## config.mk

```make
export PLATFORM = ihp-sg13g2
export DESIGN_NAME = alu_arbiter
export DESIGN_NICKNAME = d
export VERILOG_FILES = /design/src/rtl/alu_arbiter_pkg.sv /design/src/rtl/alu_arb_rr.sv /design/src/rtl/alu_arbiter.sv
export SDC_FILE = /design/constraint.sdc
export NUM_CORES = 1
export LEC_CHECK = 0
export BUFFER_PORTS_ARGS = -buffer_cell sg13g2_buf_2
export CORE_MARGIN = 25
export CORE_UTILIZATION = 48
export CTS_CLUSTER_DIAMETER = 50
export DETAILED_ROUTE_END_ITERATION = 12
export PLACE_DENSITY = 0.89
export SKIP_LAST_GASP = 1
export SLEW_MARGIN = 20
export SYNTH_ARGS = -nofsm -noshare
export SYNTH_HDL_FRONTEND = slang
export SYNTH_SLANG_ARGS = --single-unit
export TNS_END_PERCENT = 1
```

## constraint.sdc

```tcl
create_clock -name clk_i -period 1.6 [get_ports clk_i]
set_input_delay 0.08 -clock clk_i [delete_from_list [all_inputs] [get_ports clk_i]]
set_output_delay 0.08 -clock clk_i [all_outputs]
set_load 0.01 [all_outputs]
```

## src/rtl/alu_arbiter_pkg.sv

```systemverilog
// Shared types for the ALU arbiter slice: data/operation types, requester index
// and the response-buffer state encoding.
package alu_arbiter_pkg;

    localparam int MAX_REQ = 4;
    localparam int DATA_W  = 32;

    typedef logic [DATA_W-1:0] Data;
    typedef logic [DATA_W-1:0] DataReg;
    typedef logic              Bool;
    typedef logic [1:0]        ReqIdx;

    typedef enum logic [3:0] {
        ADD  = 4'd0,
        SUB  = 4'd1,
        AND  = 4'd2,
        OR   = 4'd3,
        XOR  = 4'd4,
        SLT  = 4'd5,
        SLTU = 4'd6,
        SL   = 4'd7,
        SR   = 4'd8
    } ALUOp;

    typedef enum logic {
        BUF_EMPTY = 1'b0,
        BUF_FULL  = 1'b1
    } BufState;

endpackage

```

## src/rtl/alu_arb_rr.sv

```systemverilog
// Round-robin picker: grants the first eligible requester after last_grant_i,
// wrapping modulo NUM_REQ. Purely combinational.
module alu_arb_rr
    import alu_arbiter_pkg::*;
#(
    parameter int NUM_REQ = 2
) (
    input  logic [NUM_REQ-1:0] eligible_i,
    input  ReqIdx              last_grant_i,
    output logic [NUM_REQ-1:0] grant_o,
    output ReqIdx              grant_idx_o
);

    logic found;

    // Scan offsets 1..NUM_REQ from the last winner; first eligible hit wins.
    always_comb begin
        grant_o     = '0;
        grant_idx_o = last_grant_i;
        found       = 1'b0;
        for (int k = 1; k <= NUM_REQ; k++) begin
            for (int i = 0; i < NUM_REQ; i++) begin
                if (!found && eligible_i[i] &&
                    (i == (int'(last_grant_i) + k) % NUM_REQ)) begin
                    grant_o[i]  = 1'b1;
                    grant_idx_o = ReqIdx'(i);
                    found       = 1'b1;
                end
            end
        end
    end

endmodule

```

## src/rtl/alu_arbiter.sv

```systemverilog
// Shares one combinational ALU between NUM_REQ requesters with round-robin
// arbitration and a one-entry response buffer per requester.
// Optional build macro: ALU_ARB_STATS_EN adds grant_count_o / stall_count_o.
//
// Response buffer FSM (one per requester):
//   state     | meaning
//   BUF_EMPTY | no result held; requester may be granted
//   BUF_FULL  | result held in data_q; granted again only if drained same cycle
module alu_arbiter
    import alu_arbiter_pkg::*;
#(
    parameter int NUM_REQ = 2
) (
    input  logic                 clk_i,
    input  logic                 reset_i,
    input  logic [NUM_REQ-1:0]   req_valid_i,
    input  ALUOp [NUM_REQ-1:0]   req_op_i,
    input  Data  [NUM_REQ-1:0]   req_a_i,
    input  Data  [NUM_REQ-1:0]   req_b_i,
    input  Bool  [NUM_REQ-1:0]   req_mod_i,
    output logic [NUM_REQ-1:0]   req_ready_o,
    output logic [NUM_REQ-1:0]   resp_valid_o,
    output Data  [NUM_REQ-1:0]   resp_data_o,
    input  logic [NUM_REQ-1:0]   resp_ready_i,
    output ALUOp                 alu_op_o,
    output Data                  alu_a_o,
    output Data                  alu_b_o,
    output Bool                  alu_mod_o,
    input  Data                  alu_res_i
`ifdef ALU_ARB_STATS_EN
    ,
    output logic [NUM_REQ-1:0][31:0] grant_count_o,
    output logic [31:0]              stall_count_o
`endif
);

    BufState [NUM_REQ-1:0] state_q, state_d;
    DataReg  [NUM_REQ-1:0] data_q, data_d;
    ReqIdx                 last_grant_q, last_grant_d;
    logic    [NUM_REQ-1:0] eligible;
    logic    [NUM_REQ-1:0] grant;
    ReqIdx                 grant_idx;

    // A requester may win only if its buffer is free or being drained this cycle.
    always_comb begin
        resp_valid_o = '0;
        eligible     = '0;
        for (int i = 0; i < NUM_REQ; i++) begin
            resp_valid_o[i] = (state_q[i] == BUF_FULL);
            eligible[i]     = !reset_i && req_valid_i[i] &&
                              ((state_q[i] == BUF_EMPTY) || resp_ready_i[i]);
        end
    end

    alu_arb_rr #(
        .NUM_REQ (NUM_REQ)
    ) u_rr (
        .eligible_i   (eligible),
        .last_grant_i (last_grant_q),
        .grant_o      (grant),
        .grant_idx_o  (grant_idx)
    );

    assign req_ready_o = grant;
    assign resp_data_o = data_q;

    // Steer the winner's operands to the shared ALU; idle as ADD 0,0.
    always_comb begin
        alu_op_o  = ADD;
        alu_a_o   = '0;
        alu_b_o   = '0;
        alu_mod_o = 1'b0;
        for (int i = 0; i < NUM_REQ; i++) begin
            if (grant[i]) begin
                alu_op_o  = req_op_i[i];
                alu_a_o   = req_a_i[i];
                alu_b_o   = req_b_i[i];
                alu_mod_o = req_mod_i[i];
            end
        end
    end

    // Buffer next-state: a grant always (re)loads; a drain without grant empties.
    always_comb begin
        state_d      = state_q;
        data_d       = data_q;
        last_grant_d = (|grant) ? grant_idx : last_grant_q;
        for (int i = 0; i < NUM_REQ; i++) begin
            case (state_q[i])
                BUF_EMPTY: begin
                    if (grant[i]) begin
                        state_d[i] = BUF_FULL;
                        data_d[i]  = alu_res_i;
                    end
                end
                BUF_FULL: begin
                    if (grant[i]) begin
                        data_d[i] = alu_res_i;
                    end else if (resp_ready_i[i]) begin
                        state_d[i] = BUF_EMPTY;
                    end
                end
                default: state_d[i] = BUF_EMPTY;
            endcase
        end
    end

    // State registers; reset drops any in-flight result and points RR at req 0.
    always_ff @(posedge clk_i) begin
        if (reset_i) begin
            for (int i = 0; i < NUM_REQ; i++) begin
                state_q[i] <= BUF_EMPTY;
            end
            data_q       <= '0;
            last_grant_q <= ReqIdx'(NUM_REQ - 1);
        end else begin
            state_q      <= state_d;
            data_q       <= data_d;
            last_grant_q <= last_grant_d;
        end
    end

`ifdef ALU_ARB_STATS_EN
    logic [NUM_REQ-1:0][31:0] grant_cnt_q;
    logic [31:0]              stall_cnt_q;
    logic                     stall_any;

    // A stall is a valid request blocked by its own undrained response.
    always_comb begin
        stall_any = |(req_valid_i & resp_valid_o & ~resp_ready_i);
    end

    // Saturating statistics counters.
    always_ff @(posedge clk_i) begin
        if (reset_i) begin
            grant_cnt_q <= '0;
            stall_cnt_q <= '0;
        end else begin
            for (int i = 0; i < NUM_REQ; i++) begin
                if (grant[i] && (grant_cnt_q[i] != 32'hFFFF_FFFF)) begin
                    grant_cnt_q[i] <= grant_cnt_q[i] + 32'd1;
                end
            end
            if (stall_any && (stall_cnt_q != 32'hFFFF_FFFF)) begin
                stall_cnt_q <= stall_cnt_q + 32'd1;
            end
        end
    end

    assign grant_count_o = grant_cnt_q;
    assign stall_count_o = stall_cnt_q;
`endif

endmodule

```

==> results of run 1 <==
worst paths after layout:
path / from / end / slack (ns)
setup / recovery: resp_valid_o[1] / alu_b_o[21] / 0.06
hold reg to reg: resp_data_o[15] / resp_data_o[15] / 0.29
hold / removal: req_valid_i[0] / last_grant_q[0] / 0.03
setup reg to reg: resp_valid_o[1] / resp_data_o[18] / 0.31
worst max-delay path, cell delays in order (launching register included):
cell and delay [ns]:
dfrbpq_1 0.22, nand2b_2 0.09, a221oi_1 0.16, buf_2 0.16, buf_2 0.12, buf_4 0.14
nand2_1 0.07, o21ai_1 0.05, buf_2 0.12
metal layers:
metal,vias up,share of wire [%]
Metal5,-,0
Metal4,0,2.7
Metal3,153,48
Metal2,2181,50
Metal1,2540,-
cells in the final DEF, fill, tap and decap left out, types with 33 or more instances in the layout:
| cell type | count |
|---|---|
| inv_1 | 89 |
| buf_1 | 40 |
| buf_2 | 326 |
| dlygate4sd3_1 | 35 |
| nand2b_1 | 33 |
| a21oi_1 | 33 |
| nand2_1 | 146 |
| dfrbpq_1 | 66 |
| o21ai_1 | 102 |
| tiehi | 67 |
power by group through the flow:
| stage | logic [mW] | registers (mW) | clock network, mW |
|---|---|---|---|
| 5_1_grt | 0.896 | 2.45 | 1.35 |
| 3_5_place_dp | 0.744 | 2.47 | 0 |
| 3_3_place_gp | 0.733 | 2.46 | 0 |
| 6_report | 0.826 | 2.45 | 1.26 |
| 2_1_floorplan | 0.375 | 2.48 | 0 |
| 4_1_cts | 0.802 | 2.45 | 1.27 |
registers in the layout (all words and copies together), names as in the netlist:
name	flops
last_grant_q	1
resp_data_o	64
resp_valid_o	2
stage by stage:
stage | util [%] | setup TNS [ns] | instances
after detailed placement | 69.8 | 0 | 922
after floorplan | - | 0 | 590
after CTS | 76.8 | -0.0386 | 987
after global routing | 77.3 | -0.329 | 991
after global placement | 69.8 | 0 | 922
final | 77.3 | 0 | 991
cells by family after synthesis:
| logic type | Yosys count |
|---|---|
| DFF | 67 |
| other | 1 |
| buffers and inverters | 113 |
| AOI/OAI and AO/OA | 139 |
| and+or+nand+nor | 204 |
layout make-up:
| class | instances | area (µm²) | area share (%) |
|---|---|---|---|
| clock buffer | 17 | 392 | 3.41 |
| clock inverter | 13 | 70.8 | 0.616 |
| inverter | 76 | 414 | 3.60 |
| multi-input combinational | 343 | 2920 | 25.4 |
| sequential | 67 | 3280 | 28.6 |
| tie | 67 | 486 | 4.23 |
| timing repair buffer | 408 | 3930 | 34.2 |
what timing repair did:
action,CTS,global route
setup endpoints to repair,9,60
gates resized for setup,1,19
setup buffers,0,4
hold endpoints to repair,67,0
cloned,0,0
hold buffers,35,0
pin swaps,0,1
==> impl_metrics.toml, run 1 <==
[global_routing]
antenna_found_initial = 0
grt_pass1_vias = 4827
grt_pass1_wl_um = 37800
grt_use_total_pct = 11.5
use_metal2_pct = 26.9
grt_overflow = 0
grt_use_metal4_pct = 0.131
grt_max_degree = 17
top_usage_layer = "Metal2"
metal3_usage_pct = 19.5

[pwr]
intPower_mw = 3.59
switching_share_pct = 20.7
seq_power_share_pct = 54.0
power.total_mw = 4.53
leakage_nw = 307
p_comb_share_pct = 18.2
p_sw_uw = 938
ir_drop_mv = 29.9
clockPowerShare_pct = 27.7
p_per_area_nw_per_um2 = 394

[cts]
clkLatencyLatePin_ns = 0.32
numCtsBuffers = 17
root_buffer = "buf_4"
clockBufferDepth = 2
clk_pin_slew_worst_paths_ns = 0.03
cts_tree = "done"
htreeDepth = 4
numClockSinks = 67

[synth]
muxShareOfSynthArea_pct = 0
synth_area_um2 = 7360
synth_area_leader_cell = "dfrbpq_1"
ys_types = 19
synth-seq-cells = 67
ys_top_cells_by_area = "dfrbpq_1 (45%), nand2_1 (14%), o21ai_1 (13%)"
synth_compound_area_share_pct = 17.4
synth_top_cell_area_share_pct = 44.6
synth.most_common_cell = "nand2_1"
synth-simple-area-share_pct = 22.2
synth-xor-area-share_pct = 0
syn_inst = 524
avgSynthCellArea_um2 = 14.0
ys.flop_type = "dfrbpq_1"
synth_seq_area_share_pct = 44.6
synth_warnings = 1
synth_comb_area_leader = "simple AND/OR/NAND/NOR gates"
synth_common_cells = "nand2_1 (146), o21ai_1 (102), inv_1 (76), dfrbpq_1 (67)"

[floorplanning]
tap_cells = 0
dieArea_um2 = 30200
fp-row-count = 32
io_pins = 313
core_um2 = 14900
start_util_pct = 49.5
fp.dieH_um = 174
fp.dieW_um = 174

[run_status]
violations = "fanout limit"
status = "finished, violations left"

[sta]
fin_crit_ns = 1.54
drv_fanout = 1
setup_viol = 0
skew_ns = 0.00250
max_slew_margin_pct = 91.4
rsz0062_at_grt = "yes"
slew_violations = 0
hold_ws_ns = 0.0273
fin_crit_sh_pct = 96.1
max_freq_mhz = 651
worstMarginPinSlew_ns = 0.215
final.setup.worst_slack_ns = 0.0628
hold_viol = 0

[setup_path]
reg2regPathDepth = 8
arrival_ns = 1.46
critPathMaxFanout = 8
required_ns = 1.52
cp-end-kind = "output port"
cp-start-kind = "flop"
worst-setup-path-type = "flop to output port"

[cells_and_area]
diodes = 0
final_layout_size_suffix_gt1_share_pct = 37.6
nets = 1156
design_area_um2 = 11500
fillCellCount = 650
syn_to_final_growth_pct = 56.3

[routing]
vias = 4874
drc = 0
viasPerCell = 4.92
drtAntennaViolNets = 0
routed-wl-metal3_um = 12900
drtIter0Drc = 307
drt-metal2-wl_um = 13400
wl_um = 27000
route.metal4.wl_um = 732
dr.pass1.iters = 4
post_drt_wl_per_cell_um = 27.2

[min_path]
worstHoldPathType = "primary input to flop"
hold_depth = 4

[placement]
io_buffers = 312
place.gp.congestion = 0.756
dpl_cell_area_um2 = 10400
preCtsSetupSlack_ns = 0.333
dp_hpwl_um = 22300

[flow_run]
cap_violations = 0
(Power assumes the default switching activity.)
==> run 2, diff against run 1 <==
--- a/config.mk
+++ b/config.mk
@@ -10,7 +10,7 @@
 export CORE_UTILIZATION = 48
 export CTS_CLUSTER_DIAMETER = 50
 export DETAILED_ROUTE_END_ITERATION = 12
-export PLACE_DENSITY = 0.89
+export PLACE_DENSITY_LB_ADDON = 0.15
 export SKIP_LAST_GASP = 1
 export SLEW_MARGIN = 20
 export SYNTH_ARGS = -nofsm -noshare
==> run 2 against run 1 <==
The flow still finishes with violations (fanout limit). Critical endpoint is now alu_a_o[10]. Non-clock buffer count rose by 3. Cell area barely moved. Worst hold slack got worse by 0.0067 ns. Global-route usage rose by 0.27 points. Combinational power barely moved. Via count rose by 2.2%.
==> impl_metrics.toml, run 2 (synthesis gave the netlist of run 1 again) <==
[sta]
fin_tns_setup_ns = 0
skew_ns = 0.00752
drv_fanout = 1
max_slew_margin_pct = 92.5
max_freq_mhz = 633
worstMarginPinSlew_ns = 0.187
hold_viol = 0
fin_crit_ns = 1.58
slew_violations = 0
final.setup.worst_slack_ns = 0.0205
rsz0062_at_grt = "yes"
fin_crit_sh_pct = 98.7
setup_viol = 0

[setup_path]
crit_buf_inv = 5
reg2regPathDepth = 8
r2r_slack_ns = 0.23
cp-end-kind = "output port"
required_ns = 1.52
r2r_start = "resp_valid_o[1]"
critPathMaxFanout = 8
worst_path_max_delay_cell = "dlygate4sd3_1"
crit_path_cell_trace = "dlygate4sd3_1 -> buf_2 -> nand2b_2 -> a221oi_1 -> buf_2 -> buf_1 -> nand2_1 -> o21ai_1 -> buf_2"
cp_top_family = "buffers and inverters"
arrival_ns = 1.50
cp_common_cell = "buf_2"
r2r-end = "resp_data_o[16]"
critPathMaxStageDelay_ns = 0.36
worst-setup-path-type = "primary input to output port"
cp-start-kind = "primary input"

[placement]
place_inst = 927
dp_hpwl_um = 22500
place.gp.congestion = 0.675
io_buffers = 312
dpl_cell_area_um2 = 10400
preCtsSetupSlack_ns = 0.315

[floorplanning]
fp.dieH_um = 174
tap_cells = 0
dieArea_um2 = 30200
fp.dieW_um = 174
fp-row-count = 32
core_um2 = 14900
start_util_pct = 49.5
io_pins = 313

[flow_run]
cap_violations = 0

[cells_and_area]
final_util_pct = 77.3
final_layout_size_suffix_gt1_share_pct = 36.9
nets = 1159
final_common_cell = "buf_2"
fin_cells = 994
final_cell_mix = "buf_2 (324), nand2_1 (146), o21ai_1 (102)"
fillCellCount = 680
syn_to_final_growth_pct = 56.2
largest_register_ffs = 64
design_area_um2 = 11500
multi_input_area_um2 = 2920
diodes = 0
seq_area_um2 = 3280

[routing]
drtIter0Drc = 261
viasPerCell = 5.01
wl_um = 27400
drtAntennaViolNets = 0
drc = 0
post_drt_wl_per_cell_um = 27.6
vias = 4980
dr.pass1.iters = 5

[run_status]
status = "finished, violations left"
violations = "fanout limit"

[cts]
htreeDepth = 4
cts_tree = "done"
numCtsBuffers = 17
root_buffer = "buf_4"
numClockSinks = 67
clkLatencyLatePin_ns = 0.33
clockBufferDepth = 2
clk_pin_slew_worst_paths_ns = 0.03

[global_routing]
grt_use_total_pct = 11.7
grt_max_degree = 17
grt_pass1_vias = 5011
grt_pass1_wl_um = 38900
antenna_found_initial = 0
grt_overflow = 0

[pwr]
leakage_nw = 301
ir_drop_mv = 13.7
p_per_area_nw_per_um2 = 395

[min_path]
hold_path_end = "last_grant_q[0]"
hold_start = "req_valid_i[0]"
worstHoldPathType = "primary input to flop"
hold_depth = 4
-- run 2: cell count changes in the layout (fill, tap and decap cells not counted) --
cell	before	now
dfrbpq_1	66	67
dfrbpq_2	1	0
buf_2	326	324
buf_8	17	18
dlygate4sd3_1	35	34
buf_4	7	3
buf_1	40	49
-- run 2: cell type report --
| cell class | count | share of cell area, % |
|---|---|---|
| Timing Repair Buffer | 411 | 34.2 |
| Clock inverter | 13 | 0.616 |
| Sequential cell | 67 | 28.6 |
| Inverter | 76 | 3.60 |
| Clock buffer | 17 | 3.41 |
| Multi-Input combinational cell | 343 | 25.4 |
| Tie cell | 67 | 4.23 |
-- run 2: worst max-delay path by stage --
stage / slack (ns) / startpoint / to / cells after the start
after floorplan: 0.65 / resp_valid_o[1] / alu_a_o[27] / 7
after global placement: 0.40 / resp_ready_i[0] / alu_a_o[9] / 8
after detailed placement: 0.31 / resp_valid_o[1] / resp_data_o[16] / 7
after CTS: 0.004 / resp_valid_o[0] / alu_b_o[20] / 7
after global routing: -0.08 / resp_ready_i[1] / alu_a_o[21] / 10
final: 0.02 / resp_ready_i[1] / alu_a_o[10] / 9
-- run 2: through the flow --
step	hold WS [ns]	power (mW)
final	0.0205	4.54
after global routing	0.0212	4.71
after floorplan	0.176	2.86
after global placement	0.250	3.19
after detailed placement	0.252	3.22
after CTS	0.0120	4.53
-- run 2: metal layers --
layer,routed length [µm],track usage [%],vias to the layer above
Metal1,-,-,2552
Metal2,14000,28.6,2282
Metal3,12400,19.0,144
Metal4,921,0.364,2
Metal5,19,0,-
-- run 2: worst reg2reg max path, delay by kind of cell (launching register included) --
kind / cells / stage delay, ns
AO/OA/AOI/OAI: 2 / 0.24
buffers and inverters: 4 / 0.63
AND/OR/NAND/NOR: 2 / 0.18
flip-flops: 1 / 0.21
-- run 2: what timing repair did --
item	4_1_cts	5_1_grt
setup buffers	0	5
cloned	0	0
pin swaps	0	1
setup endpoints to repair	10	57
hold endpoints to repair	66	0
resized for setup	2	10
hold buffers	34	0
-- run 2: power breakdown --
part | switching [mW] | internal, mW
Clock | 0.486 | 0.777
Sequential | 0.0400 | 2.41
Combinational | 0.421 | 0.406
==> run 3, diff against run 2 <==
--- a/config.mk
+++ b/config.mk
@@ -11,6 +11,7 @@
 export CTS_CLUSTER_DIAMETER = 50
 export DETAILED_ROUTE_END_ITERATION = 12
 export PLACE_DENSITY_LB_ADDON = 0.15
+export RECOVER_POWER = 25
 export SKIP_LAST_GASP = 1
 export SLEW_MARGIN = 20
 export SYNTH_ARGS = -nofsm -noshare
==> run 3 against run 2 <==
The run still ends with fanout limit unresolved. Clock skew about the same. Maximum frequency down 0.53%. Sequential cell count unchanged. Setup slack worse by 0.0084 ns. First-iteration DRC count down 7.3%. Register-to-register slack about the same. Clock power about the same. Cell area down 0.57%. Critical endpoint is now alu_a_o[23].
==> impl_metrics.toml, run 3 (synthesis gave the netlist of run 1 again) <==
[setup_path]
r2r_start = "resp_valid_o[1]"
reg2regPathDepth = 8
critPathMaxStageDelay_ns = 0.20
crit_path_cell_trace = "nand2b_2 -> a21o_1 -> nand3b_1 -> buf_4 -> buf_1 -> buf_1 -> o21ai_1 -> buf_2"
cp-end-kind = "output port"
critPathMaxFanout = 8
worst_path_max_delay_cell = "dfrbpq_1"
worst-setup-path-type = "flop to output port"
cp-start-kind = "flop"
cp_common_cell = "buf_1"
startpoint = "resp_valid_o[0]"
required_ns = 1.52
arrival_ns = 1.51

[sta]
slew_violations = 0
fin_crit_sh_pct = 99.2
drv_fanout = 1
final.setup.worst_slack_ns = 0.0120
skew_ns = 0.00748
hold_viol = 0
fin_crit_ns = 1.59
setup_viol = 0
rsz0062_at_grt = "yes"
fin_tns_setup_ns = 0
worstMarginPinSlew_ns = 0.189
max_freq_mhz = 630
max_slew_margin_pct = 92.5

[run_status]
status = "finished, violations left"
violations = "fanout limit"

[placement]
place.gp.congestion = 0.675
io_buffers = 312
dpl_cell_area_um2 = 10400
place_inst = 927
preCtsSetupSlack_ns = 0.315
dp_hpwl_um = 22500

[pwr]
p_comb_share_pct = 18.0
intPower_mw = 3.58
p_sw_uw = 944
seq_power_share_pct = 54.1
switching_share_pct = 20.9
power.total_mw = 4.52
ir_drop_mv = 13.7
leakage_nw = 300
clockPowerShare_pct = 27.9
p_per_area_nw_per_um2 = 396

[floorplanning]
fp.dieW_um = 174
start_util_pct = 49.5
core_um2 = 14900
fp-row-count = 32
io_pins = 313
fp.dieH_um = 174
dieArea_um2 = 30200
tap_cells = 0

[routing]
route.metal4.wl_um = 1060
routed-wl-metal3_um = 12400
post_drt_wl_per_cell_um = 27.5
viasPerCell = 5.04
drt-metal2-wl_um = 13800
wl_um = 27300
drc = 0
drtIter0Drc = 242
dr.pass1.iters = 5
vias = 5006
drtAntennaViolNets = 0

[cts]
cts_tree = "done"
clk_pin_slew_worst_paths_ns = 0.03
clockBufferDepth = 2
numClockSinks = 67
htreeDepth = 4
clkLatencyLatePin_ns = 0.33
numCtsBuffers = 17
root_buffer = "buf_4"

[cells_and_area]
design_area_um2 = 11400
syn_to_final_growth_pct = 55.3
nets = 1159
final_common_cell = "buf_2"
largest_register_ffs = 64
final_cell_mix = "buf_2 (288), nand2_1 (146), o21ai_1 (102)"
final_layout_size_suffix_gt1_share_pct = 33.3
diodes = 0
fin_cells = 994

[global_routing]
antenna_found_initial = 0
grt_overflow = 0
grt_use_total_pct = 11.7
grt_pass1_vias = 5011
grt_pass1_wl_um = 38900
grt_max_degree = 17

[min_path]
hold_depth = 4
worstHoldPathType = "primary input to flop"
hold_start = "req_valid_i[0]"

[flow_run]
cap_violations = 0
[run 3: cell count changes in the layout (fill, tap and decap cells not counted)]
cell and change:
buf_2 -36, buf_1 +36
[run 3: worst paths after layout]
check / slack, ns / endpoint
min: 0.02 / last_grant_q[0]
min reg2reg: 0.29 / resp_data_o[24]
max reg2reg: 0.23 / resp_data_o[16]
max: 0.01 / alu_a_o[23]
[run 3: cell type report]
| type | count | area [µm²] |
|---|---|---|
| Inverter | 76 | 414 |
| Timing Repair Buffer | 411 | 3860 |
| Multi-Input combinational cell | 343 | 2920 |
| Fill cell | 701 | 3440 |
| Tie cell | 67 | 486 |
| Clock inverter | 13 | 70.8 |
| Clock buffer | 17 | 392 |
| Sequential cell | 67 | 3280 |
[run 3: critical path, delay by kind of cell (launching register included)]
family          cells  cell delay, ns
buf+inv             4            0.51
compound gates      2            0.29
flops               1            0.20
simple gates        2            0.19
[run 3: per-layer routing]
metal	track usage, %	vias up	share of wire, %
Metal2	28.6	2309	51
Metal5	0	-	0
Metal3	19.0	144	45
Metal4	0.364	0	3.9
Metal1	-	2553	-
[run 3: repair_timing]
action,4_1_cts,5_1_grt
pin swaps,0,1
resized for setup,2,10
endpoints found under the hold margin,66,0
endpoints found under the setup margin,10,57
cloned,0,0
setup buffers,0,5
hold buffers,34,0
[run 3: per-stage QoR]
step	hold slack [ns]	util (%)
after floorplan	0.176	-
after detailed placement	0.252	69.9
after CTS	0.0120	76.8
after global routing	0.0212	76.9
final	0.0192	76.9
after global placement	0.250	69.9
[run 3: power groups by stage]
stage	sequential (mW)	clock [mW]	combinational (mW)
6_report	2.45	1.26	0.814
2_1_floorplan	2.48	0	0.375
5_1_grt	2.45	1.35	0.888
3_3_place_gp	2.46	0	0.728
3_5_place_dp	2.47	0	0.748
4_1_cts	2.45	1.28	0.804
